This design was run with modified .lib files in place of the original ASAP7 PDK's. Gate delays, capacitances and power were changed (see the excerpt below), so these are not the results of the original ASAP7. The PDK's .lef, .gds and wire RC files are unchanged.

==> config.mk <==
export PLATFORM = asap7
export DESIGN_NAME = can_seq_responder_flat
export DESIGN_NICKNAME = d
export VERILOG_FILES = /design/src/rtl/can_resp_pkg.sv /design/src/rtl/can_seq_responder_if.sv /design/src/rtl/can_resp_tx_ctrl.sv /design/src/rtl/can_seq_responder.sv /design/src/flat_wrapper.sv
export SDC_FILE = /design/constraint.sdc
export NUM_CORES = 1
export LEC_CHECK = 0
export BUFFER_PORTS_ARGS = -buffer_cell BUFx2_ASAP7_75t_R
export CAP_MARGIN = 25
export CORE_AREA = 1 1 17.5 19.4
export CORNER = TC
export CTS_BUF_LIST = BUFx4_ASAP7_75t_R
export CTS_CLUSTER_SIZE = 12
export DETAILED_ROUTE_END_ITERATION = 7
export DIE_AREA = 0 0 18.5 20.4
export PLACE_DENSITY_LB_ADDON = 0.05
export REMOVE_ABC_BUFFERS = 1
export SYNTH_ARGS = -nofsm -noshare
export SYNTH_HDL_FRONTEND = slang
export SYNTH_SLANG_ARGS = --single-unit
export TC_NLDM_LIB_FILES = /design/modified/asap7sc7p5t_AO_RVT_TT_nldm_211120.lib /design/modified/asap7sc7p5t_INVBUF_RVT_TT_nldm_220122.lib /design/modified/asap7sc7p5t_OA_RVT_TT_nldm_211120.lib /design/modified/asap7sc7p5t_SIMPLE_RVT_TT_nldm_211120.lib /design/modified/asap7sc7p5t_SEQ_RVT_TT_nldm_220123.lib
==> constraint.sdc <==
# times in ps, capacitances in fF
create_clock -name clk_i -period 930 [get_ports clk_i]
set_clock_uncertainty 20 [all_clocks]
set_input_delay 279 -clock clk_i [delete_from_list [all_inputs] [get_ports clk_i]]
set_output_delay 279 -clock clk_i [all_outputs]
set_load 2 [all_outputs]
==> src/rtl/can_resp_pkg.sv <==
// Shared types and helpers for the CAN sequence responder: FSM states,
// received-frame field layout and a saturating counter increment.
package can_resp_pkg;

  typedef enum logic [1:0] {ST_IDLE, ST_START, ST_WAIT, ST_BACKOFF} tx_state_t;

  localparam int FRAME_W  = 80;
  localparam int ID_LSB   = 68;
  localparam int ID_W     = 11;
  localparam int DLC_LSB  = 64;
  localparam int DLC_W    = 4;
  localparam int DATA_LSB = 0;
  localparam int DATA_W   = 64;

  localparam logic [7:0] RSP_TRAILER = 8'hA5;

  function automatic logic [15:0] sat_inc(input logic [15:0] v);
    return (v == 16'hFFFF) ? v : v + 16'd1;
  endfunction

endpackage

==> src/rtl/can_seq_responder_if.sv <==
// Receive strobe and transmit request/handshake bundle between the responder
// and the CAN controller.
interface can_seq_responder_if;
  import can_resp_pkg::*;

  logic [FRAME_W-1:0] rx_data;
  logic               rx_dvalid;
  logic [ID_W-1:0]    tx_id;
  logic [DATA_W-1:0]  tx_data;
  logic               tx_start_strobe;
  logic               tx_succeed;
  logic               tx_failed;

  modport slave  (input  rx_data, rx_dvalid, tx_succeed, tx_failed,
                  output tx_id, tx_data, tx_start_strobe);
  modport master (output rx_data, rx_dvalid, tx_succeed, tx_failed,
                  input  tx_id, tx_data, tx_start_strobe);
endinterface

==> src/rtl/can_resp_tx_ctrl.sv <==
// Response transmit sequencer: pulls the pending payload, strobes the CAN
// controller and retries failed frames after a fixed backoff.
module can_resp_tx_ctrl
  import can_resp_pkg::*;
#(
  parameter int MAX_RETRY = 3,
  parameter int RETRY_GAP = 1000
) (
  input  logic              clk_i,
  input  logic              rst_i,
  input  logic              pending,
  input  logic [DATA_W-1:0] pend_data,
  output logic              take,
  output logic              give_up,
  input  logic              tx_succeed,
  input  logic              tx_failed,
  output logic [DATA_W-1:0] tx_data,
  output logic              tx_start_strobe
);

  localparam int RW = (MAX_RETRY > 0) ? $clog2(MAX_RETRY + 1) : 1;
  localparam int GW = (RETRY_GAP > 1) ? $clog2(RETRY_GAP + 1) : 1;

  tx_state_t     state;
  logic [RW-1:0] retry;
  logic [GW-1:0] gap;
  logic          last_try;

  assign last_try = (retry == RW'(MAX_RETRY));
  assign take     = (state == ST_IDLE) && pending;
  // Simultaneous succeed/fail is a success, so it never exhausts retries.
  assign give_up  = (state == ST_WAIT) && tx_failed && !tx_succeed && last_try;

  always_ff @(posedge clk_i) begin
    if (rst_i) begin
      state           <= ST_IDLE;
      retry           <= '0;
      gap             <= '0;
      tx_data         <= '0;
      tx_start_strobe <= 1'b0;
    end else begin
      tx_start_strobe <= 1'b0;
      case (state)
        ST_IDLE: if (pending) begin
          tx_data         <= pend_data;
          retry           <= '0;
          tx_start_strobe <= 1'b1;
          state           <= ST_START;
        end
        ST_START: state <= ST_WAIT;
        ST_WAIT: begin
          if (tx_succeed) begin
            state <= ST_IDLE;
          end else if (tx_failed) begin
            if (last_try) begin
              state <= ST_IDLE;
            end else begin
              retry <= retry + RW'(1);
              gap   <= '0;
              state <= ST_BACKOFF;
            end
          end
        end
        ST_BACKOFF: begin
          if (gap == GW'(RETRY_GAP - 1)) begin
            tx_start_strobe <= 1'b1;
            state           <= ST_START;
          end else begin
            gap <= gap + GW'(1);
          end
        end
        default: state <= ST_IDLE;
      endcase
    end
  end

endmodule

==> src/rtl/can_seq_responder.sv <==
// Far-end checker for the periodic CAN count frame: validates format and
// sequence, keeps error counters and a link watchdog, and answers each frame.
module can_seq_responder
  import can_resp_pkg::*;
#(
  parameter logic [ID_W-1:0] MATCH_ID       = 11'h352,
  parameter logic [ID_W-1:0] RESP_ID        = 11'h353,
  parameter int              MAX_RETRY      = 3,
  parameter int              RETRY_GAP      = 1000,
  parameter int              TIMEOUT_CYCLES = 100_000_000
) (
  input  logic                clk_i,
  input  logic                rst_i,
  can_seq_responder_if.slave  bus,
  output logic [15:0]         seq_ok_cnt,
  output logic [15:0]         seq_err_cnt,
  output logic [15:0]         fmt_err_cnt,
  output logic [15:0]         rsp_drop_cnt,
  output logic [7:0]          last_seq,
  output logic                link_alive
);

  localparam int WDW = (TIMEOUT_CYCLES > 2) ? $clog2(TIMEOUT_CYCLES) : 1;

  logic [ID_W-1:0]   id;
  logic [DLC_W-1:0]  dlc;
  logic [DATA_W-1:0] data;
  logic [7:0]        byte0;
  logic              same, match, good, bad_fmt, in_seq;
  logic [15:0]       ok_nxt, err_nxt, drop_one, drop_nxt;
  logic [DATA_W-1:0] rsp, pend_data;
  logic              have_seq, pending, take, give_up, overwrite;
  logic [WDW-1:0]    wd;
  // Bit 79 is reserved in the frame format and deliberately ignored.
  logic              unused_rsvd;

  assign id          = bus.rx_data[ID_LSB +: ID_W];
  assign dlc         = bus.rx_data[DLC_LSB +: DLC_W];
  assign data        = bus.rx_data[DATA_LSB +: DATA_W];
  assign byte0       = data[7:0];
  assign unused_rsvd = bus.rx_data[FRAME_W-1];
  assign bus.tx_id   = RESP_ID;

  always_comb begin
    same = 1'b1;
    for (int i = 1; i < 8; i++)
      if (data[8*i +: 8] != byte0) same = 1'b0;
  end

  assign match     = bus.rx_dvalid && (id == MATCH_ID);
  assign good      = match && (dlc == 4'd8) && same;
  assign bad_fmt   = match && !good;
  assign in_seq    = !have_seq || (byte0 == last_seq + 8'd1);
  assign ok_nxt    = (good && in_seq)  ? sat_inc(seq_ok_cnt)  : seq_ok_cnt;
  assign err_nxt   = (good && !in_seq) ? sat_inc(seq_err_cnt) : seq_err_cnt;
  assign rsp       = {byte0, ~byte0, ok_nxt, err_nxt, fmt_err_cnt[7:0], RSP_TRAILER};
  assign overwrite = good && pending && !take;
  assign drop_one  = (overwrite || give_up) ? sat_inc(rsp_drop_cnt) : rsp_drop_cnt;
  assign drop_nxt  = (overwrite && give_up) ? sat_inc(drop_one) : drop_one;

  always_ff @(posedge clk_i) begin
    if (rst_i) begin
      seq_ok_cnt   <= '0;
      seq_err_cnt  <= '0;
      fmt_err_cnt  <= '0;
      rsp_drop_cnt <= '0;
      last_seq     <= '0;
      link_alive   <= 1'b0;
      have_seq     <= 1'b0;
      pending      <= 1'b0;
      pend_data    <= '0;
      wd           <= '0;
    end else begin
      seq_ok_cnt   <= ok_nxt;
      seq_err_cnt  <= err_nxt;
      rsp_drop_cnt <= drop_nxt;
      if (bad_fmt) fmt_err_cnt <= sat_inc(fmt_err_cnt);

      if (good) begin
        pending   <= 1'b1;
        pend_data <= rsp;
      end else if (take) begin
        pending <= 1'b0;
      end

      // A good frame in the expiry cycle keeps the link alive.
      if (good) begin
        last_seq   <= byte0;
        have_seq   <= 1'b1;
        link_alive <= 1'b1;
        wd         <= '0;
      end else if (link_alive) begin
        if (wd == WDW'(TIMEOUT_CYCLES - 1)) begin
          link_alive <= 1'b0;
          have_seq   <= 1'b0;
          wd         <= '0;
        end else begin
          wd <= wd + WDW'(1);
        end
      end
    end
  end

  can_resp_tx_ctrl #(
    .MAX_RETRY (MAX_RETRY),
    .RETRY_GAP (RETRY_GAP)
  ) u_tx_ctrl (
    .clk_i           (clk_i),
    .rst_i           (rst_i),
    .pending         (pending),
    .pend_data       (pend_data),
    .take            (take),
    .give_up         (give_up),
    .tx_succeed      (bus.tx_succeed),
    .tx_failed       (bus.tx_failed),
    .tx_data         (bus.tx_data),
    .tx_start_strobe (bus.tx_start_strobe)
  );

endmodule

==> src/flat_wrapper.sv <==
// flat-port wrapper written by rule: the top's interface ports become plain ports
module can_seq_responder_flat import can_resp_pkg::*;
#(
  parameter logic [ID_W-1:0] MATCH_ID       = 11'h352,
  parameter logic [ID_W-1:0] RESP_ID        = 11'h353,
  parameter int              MAX_RETRY      = 3,
  parameter int              RETRY_GAP      = 1000,
  parameter int              TIMEOUT_CYCLES = 100_000_000
)
  (clk_i, rst_i, seq_ok_cnt, seq_err_cnt, fmt_err_cnt, rsp_drop_cnt, last_seq, link_alive, bus_rx_data, bus_rx_dvalid, bus_tx_succeed, bus_tx_failed, bus_tx_id, bus_tx_data, bus_tx_start_strobe);
  can_seq_responder_if bus_i ();
  input  logic clk_i;
  input  logic rst_i;
  output logic [15:0] seq_ok_cnt;
  output logic [15:0] seq_err_cnt;
  output logic [15:0] fmt_err_cnt;
  output logic [15:0] rsp_drop_cnt;
  output logic [7:0] last_seq;
  output logic link_alive;
  input wire logic [$bits(bus_i.rx_data)-1:0] bus_rx_data;
  input wire logic [$bits(bus_i.rx_dvalid)-1:0] bus_rx_dvalid;
  input wire logic [$bits(bus_i.tx_succeed)-1:0] bus_tx_succeed;
  input wire logic [$bits(bus_i.tx_failed)-1:0] bus_tx_failed;
  output wire logic [$bits(bus_i.tx_id)-1:0] bus_tx_id;
  output wire logic [$bits(bus_i.tx_data)-1:0] bus_tx_data;
  output wire logic [$bits(bus_i.tx_start_strobe)-1:0] bus_tx_start_strobe;
  assign bus_i.rx_data = bus_rx_data;
  assign bus_i.rx_dvalid = bus_rx_dvalid;
  assign bus_i.tx_succeed = bus_tx_succeed;
  assign bus_i.tx_failed = bus_tx_failed;
  assign bus_tx_id = bus_i.tx_id;
  assign bus_tx_data = bus_i.tx_data;
  assign bus_tx_start_strobe = bus_i.tx_start_strobe;
  can_seq_responder #(.MATCH_ID(MATCH_ID), .RESP_ID(RESP_ID), .MAX_RETRY(MAX_RETRY), .RETRY_GAP(RETRY_GAP), .TIMEOUT_CYCLES(TIMEOUT_CYCLES)) u_core (.clk_i(clk_i), .rst_i(rst_i), .bus(bus_i), .seq_ok_cnt(seq_ok_cnt), .seq_err_cnt(seq_err_cnt), .fmt_err_cnt(fmt_err_cnt), .rsp_drop_cnt(rsp_drop_cnt), .last_seq(last_seq), .link_alive(link_alive));
endmodule
==> asap7_excerpts/config.mk <==
# From asap7/config.mk (excerpt)
# The design's config.mk overrides what is set with ?=.
export DONT_USE_CELLS          = *x1p*_ASAP7* *xp*_ASAP7*
export DONT_USE_CELLS          += SDF* ICG*
export MIN_ROUTING_LAYER       ?= M2
export MIN_CLK_ROUTING_LAYER   ?= M4
export MAX_ROUTING_LAYER       ?= M7
==> asap7_excerpts/tech.lef <==
# From asap7/lef/asap7_tech_1x_201209.lef (excerpt)
LAYER M2
  TYPE ROUTING ;
  DIRECTION HORIZONTAL ;
  WIDTH 0.018 ;
  PITCH 0.045 0.036 ;
END M2
LAYER M3
  TYPE ROUTING ;
  DIRECTION VERTICAL ;
  PITCH 0.036 ;
  WIDTH 0.018 ;
END M3
LAYER M4
  TYPE ROUTING ;
  DIRECTION HORIZONTAL ;
  PITCH 0.048 ;
  WIDTH 0.024 ;
END M4
LAYER M5
  TYPE ROUTING ;
  DIRECTION VERTICAL ;
  PITCH 0.048 ;
  WIDTH 0.024 ;
END M5
LAYER M6
  TYPE ROUTING ;
  DIRECTION HORIZONTAL ;
  PITCH 0.064 ;
  WIDTH 0.032 ;
END M6
LAYER M7
  TYPE ROUTING ;
  DIRECTION VERTICAL ;
  PITCH 0.064 ;
  WIDTH 0.032 ;
  TYPE ROUTING ;
  DIRECTION VERTICAL ;
END M7
# From asap7/lef/asap7sc7p5t_28_R_1x_220121a.lef (excerpt)
SITE asap7sc7p5t
  CLASS CORE ;
  SIZE 0.054 BY 0.270 ;
END asap7sc7p5t
==> asap7_excerpts/setRC.tcl <==
# From asap7/setRC.tcl (excerpt)
# Resistance in kohm and capacitance in fF, per um of wire. Final timing uses extracted values instead.
set_layer_rc -layer M2 -resistance 4.62311E-02 -capacitance 1.84542E-01
set_layer_rc -layer M3 -resistance 3.63251E-02 -capacitance 1.53955E-01
set_layer_rc -layer M4 -resistance 2.03083E-02 -capacitance 1.89434E-01
set_layer_rc -layer M5 -resistance 1.93005E-02 -capacitance 1.71593E-01
set_layer_rc -layer M6 -resistance 1.18619E-02 -capacitance 1.76146E-01
set_layer_rc -layer M7 -resistance 1.25311E-02 -capacitance 1.47030E-01
set_wire_rc -signal -resistance 3.23151E-02 -capacitance 1.73323E-01
set_wire_rc -clock -resistance 5.13971E-02 -capacitance 1.44549E-01
==> asap7_excerpts/modified/cells.lib <==
/* Modified .lib (not the original ASAP7 values) */
/* Excerpt of the modified library that the flow read. It holds, for a selection of cell families,
   the type with the most instances after synthesis. It also covers part of the worst setup path
   after layout. Some of that path's arcs have their delay table, with only the index points near
   the path's slews and loads. Further tables are examples, with their first few index points only.
   Units and nominal conditions, the same in each file, are given once. Everything else is left out.
   */
/* /design/modified/asap7sc7p5t_AO_RVT_TT_nldm_211120.lib (modified) */
library (asap7sc7p5t_AO_RVT_TT_nldm_211120) {
  delay_model : table_lookup;
  capacitive_load_unit (1,ff);
  leakage_power_unit : "1pW";
  time_unit : "1ps";
  voltage_unit : "1V";
  nom_voltage : 0.7;
  lu_table_template (delay_template_7x7_x1) {
    variable_1 : input_net_transition;
    variable_2 : total_output_net_capacitance;
  }
  cell (AO21x1_ASAP7_75t_R) {
    area : 0.08748;
    leakage_power () {
      value : 69.1598;
    }
    pin (Y) {
      direction : output;
      function : "(A1 * A2) + (B)";
      max_capacitance : 46.08;
    }
    pin (A1) {
      direction : input;
      capacitance : 0.822917;
    }
    pin (A2) {
      direction : input;
      capacitance : 0.84363;
    }
    pin (B) {
      direction : input;
      capacitance : 0.844691;
    }
  }
  cell (AOI21x1_ASAP7_75t_R) {
    area : 0.11664;
    pin (Y) {
      direction : output;
      function : "(!A1 * !B) + (!A2 * !B)";
      max_capacitance : 23.04;
      timing () {
        related_pin : "A2";
        timing_sense : negative_unate;
        timing_type : combinational;
        cell_rise (delay_template_7x7_x1) {
          index_1 ("20, 40, 80");
          index_2 ("0.72, 1.44, 2.88");
          values ( \
            "15.8103, 19.2301, 25.5553", \
            "19.7976, 23.9188, 31.1795", \
            "25.4489, 30.5943, 39.7" \
          );
        }
      }
    }
    pin (A1) {
      direction : input;
      capacitance : 1.64653;
    }
    pin (A2) {
      direction : input;
      capacitance : 1.42567;
    }
    pin (B) {
      direction : input;
      capacitance : 1.67887;
    }
  }
}
/* /design/modified/asap7sc7p5t_INVBUF_RVT_TT_nldm_220122.lib (modified) */
library (asap7sc7p5t_INVBUF_RVT_TT_nldm_211120) {
  lu_table_template (delay_template_7x7_x1) {
    variable_1 : input_net_transition;
    variable_2 : total_output_net_capacitance;
  }
  cell (BUFx2_ASAP7_75t_R) {
    area : 0.0729;
    leakage_power () {
      value : 70.9415;
    }
    pin (Y) {
      direction : output;
      function : "A";
      max_capacitance : 92.16;
    }
    pin (A) {
      direction : input;
      capacitance : 0.523593;
    }
  }
  cell (BUFx3_ASAP7_75t_R) {
    area : 0.08748;
    pin (Y) {
      direction : output;
      function : "A";
      max_capacitance : 92.16;
      timing () {
        related_pin : "A";
        timing_sense : positive_unate;
        timing_type : combinational;
        cell_fall (delay_template_7x7_x1) {
          index_1 ("40, 80");
          index_2 ("2.88, 5.76, 11.52, 23.04");
          values ( \
            "41.8639, 47.1525, 56.328, 73.5435", \
            "53.8514, 59.4485, 68.9379, 86.3223" \
          );
        }
      }
    }
    pin (A) {
      direction : input;
      capacitance : 0.616998;
    }
  }
  cell (INVx1_ASAP7_75t_R) {
    area : 0.04374;
    leakage_power () {
      value : 23.0215;
    }
    pin (Y) {
      direction : output;
      function : "!A";
      max_capacitance : 46.08;
      timing () {
        related_pin : "A";
        timing_sense : negative_unate;
        timing_type : combinational;
        cell_fall (delay_template_7x7_x1) {
          index_1 ("10, 20, 40");
          index_2 ("0.72, 1.44, 2.88");
          values ( \
            "8.71571, 11.4803, 16.7656", \
            "11.4199, 15.113, 20.7939", \
            "14.994, 20.1395, 27.779" \
          );
        }
      }
    }
    pin (A) {
      direction : input;
      capacitance : 0.719116;
    }
  }
}
/* /design/modified/asap7sc7p5t_OA_RVT_TT_nldm_211120.lib (modified) */
library (asap7sc7p5t_OA_RVT_TT_nldm_211120) {
  lu_table_template (delay_template_7x7_x1) {
    variable_1 : input_net_transition;
    variable_2 : total_output_net_capacitance;
  }
  power_lut_template (power_template_7x7_x1) {
    variable_1 : input_transition_time;
    variable_2 : total_output_net_capacitance;
  }
  cell (OA211x2_ASAP7_75t_R) {
    area : 0.11664;
    leakage_power () {
      value : 69.7162;
    }
    pin (Y) {
      direction : output;
      function : "(A1 * B * C) + (A2 * B * C)";
      max_capacitance : 92.16;
      timing () {
        related_pin : "A1";
        timing_sense : positive_unate;
        timing_type : combinational;
        cell_rise (delay_template_7x7_x1) {
          index_1 ("5, 10, 20");
          index_2 ("1.44, 2.88");
          values ( \
            "25.5282, 29.5909", \
            "26.8955, 30.9633", \
            "29.8989, 33.952" \
          );
        }
      }
      internal_power () {
        related_pin : "C";
        when : "(!A1 * A2 * B)";
        rise_power (power_template_7x7_x1) {
          index_1 ("5, 10");
          index_2 ("1.44, 2.88, 5.76");
          values ( \
            "0.209819, 0.216711, 0.225516", \
            "0.207621, 0.214668, 0.224079" \
          );
        }
      }
    }
    pin (A1) {
      direction : input;
      capacitance : 0.488092;
    }
    pin (A2) {
      direction : input;
      capacitance : 0.516908;
    }
    pin (B) {
      direction : input;
      capacitance : 0.393812;
    }
    pin (C) {
      direction : input;
      capacitance : 0.404454;
    }
  }
}
/* /design/modified/asap7sc7p5t_SIMPLE_RVT_TT_nldm_211120.lib (modified) */
library (asap7sc7p5t_SIMPLE_RVT_TT_nldm_211120) {
  lu_table_template (delay_template_7x7_x1) {
    variable_1 : input_net_transition;
    variable_2 : total_output_net_capacitance;
  }
  power_lut_template (power_template_7x7_x1) {
    variable_1 : input_transition_time;
    variable_2 : total_output_net_capacitance;
  }
  cell (AND3x1_ASAP7_75t_R) {
    area : 0.08748;
    leakage_power () {
      value : 55.418;
    }
    pin (Y) {
      direction : output;
      function : "(A * B * C)";
      max_capacitance : 46.08;
    }
    pin (A) {
      direction : input;
      capacitance : 0.855145;
    }
    pin (B) {
      direction : input;
      capacitance : 0.801872;
    }
    pin (C) {
      direction : input;
      capacitance : 0.80082;
    }
  }
  cell (AND4x1_ASAP7_75t_R) {
    area : 0.10206;
    pin (Y) {
      direction : output;
      function : "(A * B * C * D)";
      max_capacitance : 46.08;
      timing () {
        related_pin : "B";
        timing_sense : positive_unate;
        timing_type : combinational;
        cell_rise (delay_template_7x7_x1) {
          index_1 ("10, 20, 40, 80");
          index_2 ("1.44, 2.88, 5.76");
          values ( \
            "39.5311, 47.8394, 62.4854", \
            "42.1152, 50.4116, 65.0237", \
            "47.3967, 55.5578, 70.2696", \
            "55.1372, 63.7368, 78.686" \
          );
        }
      }
    }
    pin (A) {
      direction : input;
      capacitance : 0.862199;
    }
    pin (B) {
      direction : input;
      capacitance : 0.801155;
    }
    pin (C) {
      direction : input;
      capacitance : 0.796491;
    }
    pin (D) {
      direction : input;
      capacitance : 0.82328;
    }
  }
  cell (NAND2x1_ASAP7_75t_R) {
    area : 0.08748;
    leakage_power () {
      value : 79.3749;
    }
    pin (Y) {
      direction : output;
      function : "(!A) + (!B)";
      max_capacitance : 46.08;
      internal_power () {
        related_pin : "B";
        rise_power (power_template_7x7_x1) {
          index_1 ("5, 10");
          index_2 ("0.72, 1.44, 2.88");
          values ( \
            "0.153177, 0.15927, 0.164205", \
            "0.147151, 0.151925, 0.157447" \
          );
        }
      }
    }
    pin (A) {
      direction : input;
      capacitance : 1.0595;
    }
    pin (B) {
      direction : input;
      capacitance : 1.05965;
    }
  }
  cell (NAND3x1_ASAP7_75t_R) {
    area : 0.16038;
    pin (Y) {
      direction : output;
      function : "(!A) + (!B) + (!C)";
      max_capacitance : 46.08;
      timing () {
        related_pin : "C";
        timing_sense : negative_unate;
        timing_type : combinational;
        cell_rise (delay_template_7x7_x1) {
          index_1 ("20, 40, 80");
          index_2 ("1.44, 2.88, 5.76");
          values ( \
            "19.9225, 25.1942, 35.4567", \
            "26.4952, 31.8148, 42.1247", \
            "36.5482, 43.6252, 55.4835" \
          );
        }
      }
    }
    pin (A) {
      direction : input;
      capacitance : 1.38413;
    }
    pin (B) {
      direction : input;
      capacitance : 1.34855;
    }
    pin (C) {
      direction : input;
      capacitance : 1.29256;
    }
  }
  cell (NOR2x1_ASAP7_75t_R) {
    area : 0.08748;
    leakage_power () {
      value : 61.5471;
    }
    pin (Y) {
      direction : output;
      function : "(!A * !B)";
      max_capacitance : 46.08;
      timing () {
        related_pin : "A";
        timing_sense : negative_unate;
        timing_type : combinational;
        cell_rise (delay_template_7x7_x1) {
          index_1 ("5, 10");
          index_2 ("0.72, 1.44");
          values ( \
            "12.3449, 16.0767", \
            "14.3448, 18.1061" \
          );
        }
      }
    }
    pin (A) {
      direction : input;
      capacitance : 0.991346;
    }
    pin (B) {
      direction : input;
      capacitance : 1.00701;
    }
  }
  cell (OR3x1_ASAP7_75t_R) {
    area : 0.08748;
    leakage_power () {
      value : 70.1384;
    }
    pin (Y) {
      direction : output;
      function : "(A) + (B) + (C)";
      max_capacitance : 46.08;
    }
    pin (A) {
      direction : input;
      capacitance : 0.822198;
    }
    pin (B) {
      direction : input;
      capacitance : 0.768756;
    }
    pin (C) {
      direction : input;
      capacitance : 0.769154;
    }
  }
  cell (OR5x1_ASAP7_75t_R) {
    area : 0.11664;
    pin (Y) {
      direction : output;
      function : "(A) + (B) + (C) + (D) + (E)";
      max_capacitance : 46.08;
      timing () {
        related_pin : "E";
        timing_sense : positive_unate;
        timing_type : combinational;
        cell_fall (delay_template_7x7_x1) {
          index_1 ("20, 40");
          index_2 ("1.44, 2.88");
          values ( \
            "61.4114, 69.8561", \
            "65.1748, 73.6076" \
          );
        }
      }
    }
    pin (A) {
      direction : input;
      capacitance : 0.718159;
    }
    pin (B) {
      direction : input;
      capacitance : 0.652837;
    }
    pin (C) {
      direction : input;
      capacitance : 0.650528;
    }
    pin (D) {
      direction : input;
      capacitance : 0.651404;
    }
    pin (E) {
      direction : input;
      capacitance : 0.703262;
    }
  }
  cell (TIEHIx1_ASAP7_75t_R) {
    area : 0.04374;
    leakage_power () {
      value : 0.815455;
    }
    pin (H) {
      direction : output;
      function : "1";
    }
  }
  cell (XNOR2x2_ASAP7_75t_R) {
    area : 0.16038;
    leakage_power () {
      value : 172.672;
    }
    pin (Y) {
      direction : output;
      function : "(A * B) + (!A * !B)";
      max_capacitance : 92.16;
      timing () {
        related_pin : "A";
        timing_sense : positive_unate;
        timing_type : combinational;
        when : "B";
        cell_rise (delay_template_7x7_x1) {
          index_1 ("5, 10");
          index_2 ("1.44, 2.88, 5.76");
          values ( \
            "20.78, 24.287, 30.3094", \
            "21.8756, 25.3821, 31.4058" \
          );
        }
      }
    }
    pin (A) {
      direction : input;
      capacitance : 1.31308;
    }
    pin (B) {
      direction : input;
      capacitance : 1.26947;
    }
  }
}
/* /design/modified/asap7sc7p5t_SEQ_RVT_TT_nldm_220123.lib (modified) */
library (asap7sc7p5t_SEQ_RVT_TT_nldm_220123) {
  lu_table_template (delay_template_7x7) {
    variable_1 : input_net_transition;
    variable_2 : total_output_net_capacitance;
  }
  power_lut_template (passive_power_template_7x1) {
    variable_1 : input_transition_time;
  }
  cell (DFFHQNx1_ASAP7_75t_R) {
    area : 0.2916;
    leakage_power () {
      value : 218.25;
    }
    pin (QN) {
      direction : output;
      function : "IQN";
      max_capacitance : 46.08;
      timing () {
        related_pin : "CLK";
        timing_sense : non_unate;
        timing_type : rising_edge;
        cell_rise (delay_template_7x7) {
          index_1 ("5, 10");
          index_2 ("0.72, 1.44, 2.88");
          values ( \
            "59.5447, 65.7333, 75.8125", \
            "61.7364, 67.9319, 78.0133" \
          );
        }
      }
    }
    pin (CLK) {
      direction : input;
      capacitance : 0.721599;
      internal_power () {
        when : "(!D * !QN)";
        fall_power (passive_power_template_7x1) {
          index_1 ("5, 10, 20");
          values ( \
            "0.642697, 0.638854, 0.632247" \
          );
        }
      }
    }
    pin (D) {
      direction : input;
      capacitance : 0.849409;
    }
    ff (IQN,IQNN) {
      clocked_on : "CLK";
      next_state : "!D";
    }
  }
}
(results with the modified .lib)
# The excerpt's cells in the synthesized netlist
# synth_cell_usage
cell_type	count	area_um2
DFFHQNx1	223	65.027
INVx1	180	7.873
NAND2x1	166	14.522
BUFx2	105	7.654
OA211x2	95	11.081
OR3x1	86	7.523
AND3x1	75	6.561
NOR2x1	53	4.636
AO21x1	41	3.587
XNOR2x2	39	6.255
OR5x1	19	2.216
AOI21x1	17	1.983
AND4x1	17	1.735
NAND3x1	6	0.962
BUFx3	4	0.350
TIEHIx1	1	0.044
types not in the excerpt (25)	253	29.510
all cells	1380	171.519

# Cell delays on the worst setup path of the routed design
# Loads are pin plus wire capacitance. Wire resistance can move a delay away from a plain table lookup.
# layout_launch
kind	input port to flip-flop
input_arrival_ps	279.0
# layout_path_arcs
cell_type	pins	edges	input_wire_delay_ps	in_slew_ps	load_fF	cell_delay_ps	out_arrival_ps
BUFx2	A -> Y	rise -> rise	0.0	0.1	5.36	32.5	311.5
BUFx3	A -> Y	rise -> rise	0.2	38.7	7.21	45.9	357.6
AND3x1	A -> Y	rise -> rise	1.1	36.8	1.49	40.7	399.3
INVx1	A -> Y	rise -> fall	0.1	23.7	0.94	13.2	412.7
AO222x2	B1 -> Y	fall -> fall	0.1	13.9	2.33	51.6	464.4
OR5x1	C -> Y	fall -> fall	0.5	21.6	2.30	63.9	528.9
OR4x2	B -> Y	fall -> fall	0.6	33.0	10.60	81.7	611.2
BUFx3	A -> Y	fall -> fall	1.1	61.6	6.42	54.7	667.0
NAND3x1	C -> Y	fall -> rise	0.6	28.7	1.60	23.4	690.9
AND4x1	B -> Y	rise -> rise	0.1	33.1	4.56	62.1	753.1
NAND2x1	A -> Y	rise -> fall	0.5	58.4	1.81	17.3	770.9
OR5x1	E -> Y	fall -> fall	0.3	23.6	2.11	65.9	837.1
OR3x1	B -> Y	fall -> fall	0.2	31.2	1.50	43.3	880.5
AOI21x1	A2 -> Y	fall -> rise	0.1	21.6	0.98	17.4	898.0
# layout_capture
arrival_ps	898.1
required_ps	1023.1
path_slack_ps	125.0

(results with the modified .lib)
==> flow_metrics.py <==
metrics = {
    "timing": {
        "fin_crit_ps": 805,
        "timing.final.hold_violations": 0,
        "max_slew.worst_pin.slew_ps": 280,
        "fin_crit_sh_pct": 86.6,
        "maxClockFrequency_ghz": 1.24,
        "maxSlewViolCount": 0,
        "setup_violations": 0,
        "worst_slew_margin_rel_pct": 12.7,
        "fin_tns_setup_ps": 0,
        "unrepaired_setup_endpoints_after_global_routing": "no",
    },
    "place": {
        "buffer_ports.inserted": 217,
        "place.detailed.hpwl_mm": 2.60,
        "routability_congestion_estimate_from_global_placement": 0.573,
    },
    "power": {
        "powerDensity_nw_per_um2": 2950,
        "post_layout_power_mw": 0.571,
        "power_leakage_nw": 130,
        "worst_ir_drop_vdd_mv": 2.33,
    },
    "logic_synthesis": {
        "synthesis.area_per_instance_um2": 0.124,
        "mapped_cell_area_um2": 172,
        "post_synth_num_cell_types": 41,
        "yosys-top-cells-area": "DFFHQNx1_ASAP7_75t_R 38%, NAND2x1_ASAP7_75t_R 8.5%, OA211x2_ASAP7_75t_R 6.5%",
        "ys_top_cells_by_count": "223 x DFFHQNx1_ASAP7_75t_R, 180 x INVx1_ASAP7_75t_R, 166 x NAND2x1_ASAP7_75t_R",
        "synthesis.instances": 1380,
        "yosysMostFrequentCell": "DFFHQNx1_ASAP7_75t_R",
        "synth_seq_cells": 223,
        "postSynth.asyncResetShare_pct": 0,
        "synth_top_cell_area_share_pct": 37.9,
        "synth-warning-count": 1,
        "seq_area_frac_synth_pct": 37.9,
        "area_leader_netlist": "DFFHQNx1_ASAP7_75t_R",
        "synth-main-ff-cell": "DFFHQNx1_ASAP7_75t_R",
    },
    "route": {
        "drc": 0,
        "via_count": 12400,
        "route.detailed.wl_per_inst_um": 1.98,
        "initialDrtViolationCount": 279,
        "drt_pre_antenna_iters": 3,
        "detail_route.vias_per_cell": 7.07,
        "antenna_left": 0,
        "drt-total-wl_mm": 3.47,
    },
    "cts": {
        "numClockSinks": 223,
        "cts-root-to-sink-buffers": 3,
        "clk_pin_slew_ps": 24,
        "postCtsHoldBufs": 0,
        "cts_tree": "built",
        "numCtsBuffers": 51,
        "clk_latency_ps": 141,
        "postCtsSetupRepairBufs": 0,
        "cell_at_the_root_of_the_clock_tree": "BUFx4_ASAP7_75t_R",
        "clock_tree.htree_level_count": 2,
        "post_cts_sizing": 0,
    },
    "finish": {
        "diodes": 0,
        "fillers": 1673,
        "area_growth_syn_to_layout_pct": 12.8,
        "finish.net_count": 1682,
        "post_route_cells_drive_above_1_share_pct": 38.1,
    },
    "floorplan": {
        "core_region_area_um2": 298,
        "die_w_um": 18.5,
        "fp-row-count": 67,
        "initial_util_pct": 57.6,
        "ios": 234,
        "die_area_um2": 377,
        "floorplan.die.height_um": 20.4,
    },
    "flow_run": {
        "drv.max_cap_violation_count": 0,
    },
    "worst_setup_path": {
        "criticalPathCategory": "primary input to flop",
        "arrival_ps": 898,
        "crit_fanout": 9,
        "crit_slowest_cell": "OR4x2_ASAP7_75t_R",
        "critical_path.max_stage_delay_ps": 82,
        "timing.critical_path.cells": "BUFx2, BUFx3, AND3x1, INVx1, AO222x2, OR5x1, OR4x2, BUFx3, NAND3x1, AND4x1, NAND2x1, OR5x1, OR3x1, AOI21x1",
        "required_ps": 1023,
        "cp-start-kind": "primary input",
        "crit_path_end_kind": "flop",
    },
    "outcome": {
        "status": "completed",
    },
    "global_route": {
        "gr-total-overflow": 0,
        "grt.total_usage_pct": 10.8,
        "grt_start_max_net_pins": 80,
        "grt_pass1_vias": 11600,
        "grt_first_pass_wirelength_mm": 5.44,
    },
    "hold_path": {
        "holdCritPathClass": "flop to flop",
    },
}
## power breakdown
part	switching, mW	leakage, nW	internal, mW	total (mW)
registers	0.000000885	46.3	0.316	0.316
logic	0.0195	80.5	0.0143	0.0339
clock network	0.133	3.50	0.0882	0.221
total	0.152	130	0.418	0.571
## critical path: cells and delay by family
kind / cells / cell delay [ps]
and+or+nand+nor: 8 / 398
buffers and inverters: 4 / 146
AOI/OAI and AO/OA: 2 / 69
## stage by stage
step | setup WS (ps) | cell area [µm²] | cells | utilization, % | hold WS (ps)
after CTS | 137 | 193 | 1747 | 64.9 | 55.1
after global routing | 127 | 193 | 1747 | 64.9 | 56.0
after global placement | -2.14 | 187 | 1678 | 62.9 | 54.6
after floorplan | 32.6 | 163 | 1276 | - | 52.7
after detailed placement | -3.55 | 187 | 1678 | 62.9 | 55.1
final | 125 | 193 | 1747 | 64.9 | 55.2
## final cells by class
class / count / area (µm²) / area share (%)
clock buffers: 52 / 5.31 / 2.74
clock inverters: 17 / 0.846 / 0.437
inverters: 180 / 7.92 / 4.09
multi-input cells: 858 / 89.2 / 46.1
flip-flops and latches: 223 / 65.0 / 33.6
well taps: 134 / 3.91 / 2.02
tie cells: 15 / 0.656 / 0.339
repair buffers: 268 / 20.5 / 10.6
## worst paths after layout
check | from | slack [ps] | depth (start not counted) | to
worst max-delay path | bus_rx_data[2] | 125 | 14 | u_core.rsp_drop_cnt[15]$_SDFF_PP0_
worst min register to register | u_core.pend_data[46]$_SDFFE_PP0P_ | 55 | 1 | u_core.pend_data[46]$_SDFFE_PP0P_
worst max register to register | u_core.rsp_drop_cnt[4]$_SDFF_PP0_ | 208 | 12 | u_core.rsp_drop_cnt[12]$_SDFF_PP0_
worst min-delay path | u_core.pend_data[46]$_SDFFE_PP0P_ | 55 | 1 | u_core.pend_data[46]$_SDFFE_PP0P_
## sequential cells by signal (all words and copies together) (netlist names)
signal	count
u_core.fmt_err_cnt	16
u_core.have_seq	1
u_core.last_seq	7
u_core.link_alive	1
u_core.pend_data	50
u_core.pending	1
u_core.rsp_drop_cnt	16
u_core.seq_err_cnt	16
u_core.seq_ok_cnt	16
u_core.u_tx_ctrl.gap	10
u_core.u_tx_ctrl.retry	2
u_core.u_tx_ctrl.state	2
u_core.u_tx_ctrl.tx_data	57
u_core.u_tx_ctrl.tx_start_strobe	1
u_core.wd	27
## cell families after synthesis
kind of cell / share of synthesized area [%]
AO/OA/AOI/OAI: 15.6
XOR/XNOR: 6.75
buffers and inverters: 10.0
flip-flops: 37.9
other: 0.0510
AND/OR/NAND/NOR: 29.7
## routing by layer
metal	track usage, %	wire length [µm]	part of all wire (%)	vias to the layer above
M1	-	-	-	4997
M4	4.01	338	9.7	176
M6	0	0	0	0
M7	0	0	0	-
M2	23.7	1320	38	6545
M3	21.7	1650	48	639
M5	3.21	163	4.7	0
## placed cells by master, fill, tap and decap left out, types with 2 or more instances in the layout
cell | netlist | layout
AND2x2_ASAP7_75t_R | 36 | 36
AND3x1_ASAP7_75t_R | 75 | 75
AND4x1_ASAP7_75t_R | 17 | 17
AND5x1_ASAP7_75t_R | 5 | 5
AO211x2_ASAP7_75t_R | 2 | 2
AO21x1_ASAP7_75t_R | 41 | 41
AO21x2_ASAP7_75t_R | 3 | 3
AO22x1_ASAP7_75t_R | 5 | 5
AOI211x1_ASAP7_75t_R | 5 | 5
AOI21x1_ASAP7_75t_R | 17 | 17
AOI22x1_ASAP7_75t_R | 2 | 2
BUFx2_ASAP7_75t_R | 105 | 216
BUFx3_ASAP7_75t_R | 4 | 48
BUFx4_ASAP7_75t_R | 0 | 52
BUFx6f_ASAP7_75t_R | 7 | 4
DFFHQNx1_ASAP7_75t_R | 223 | 223
INVx1_ASAP7_75t_R | 180 | 192
INVx2_ASAP7_75t_R | 0 | 2
INVx4_ASAP7_75t_R | 0 | 2
NAND2x1_ASAP7_75t_R | 166 | 166
NAND3x1_ASAP7_75t_R | 6 | 6
NOR2x1_ASAP7_75t_R | 53 | 53
NOR3x1_ASAP7_75t_R | 13 | 13
OA211x2_ASAP7_75t_R | 95 | 95
OA21x2_ASAP7_75t_R | 46 | 46
OA22x2_ASAP7_75t_R | 2 | 2
OAI21x1_ASAP7_75t_R | 15 | 15
OR2x2_ASAP7_75t_R | 32 | 32
OR3x1_ASAP7_75t_R | 86 | 86
OR4x1_ASAP7_75t_R | 38 | 38
OR5x1_ASAP7_75t_R | 19 | 19
TIEHIx1_ASAP7_75t_R | 1 | 6
TIELOx1_ASAP7_75t_R | 1 | 9
XNOR2x1_ASAP7_75t_R | 2 | 2
XNOR2x2_ASAP7_75t_R | 39 | 39
XOR2x2_ASAP7_75t_R | 31 | 31
(Power assumes the default switching activity.)
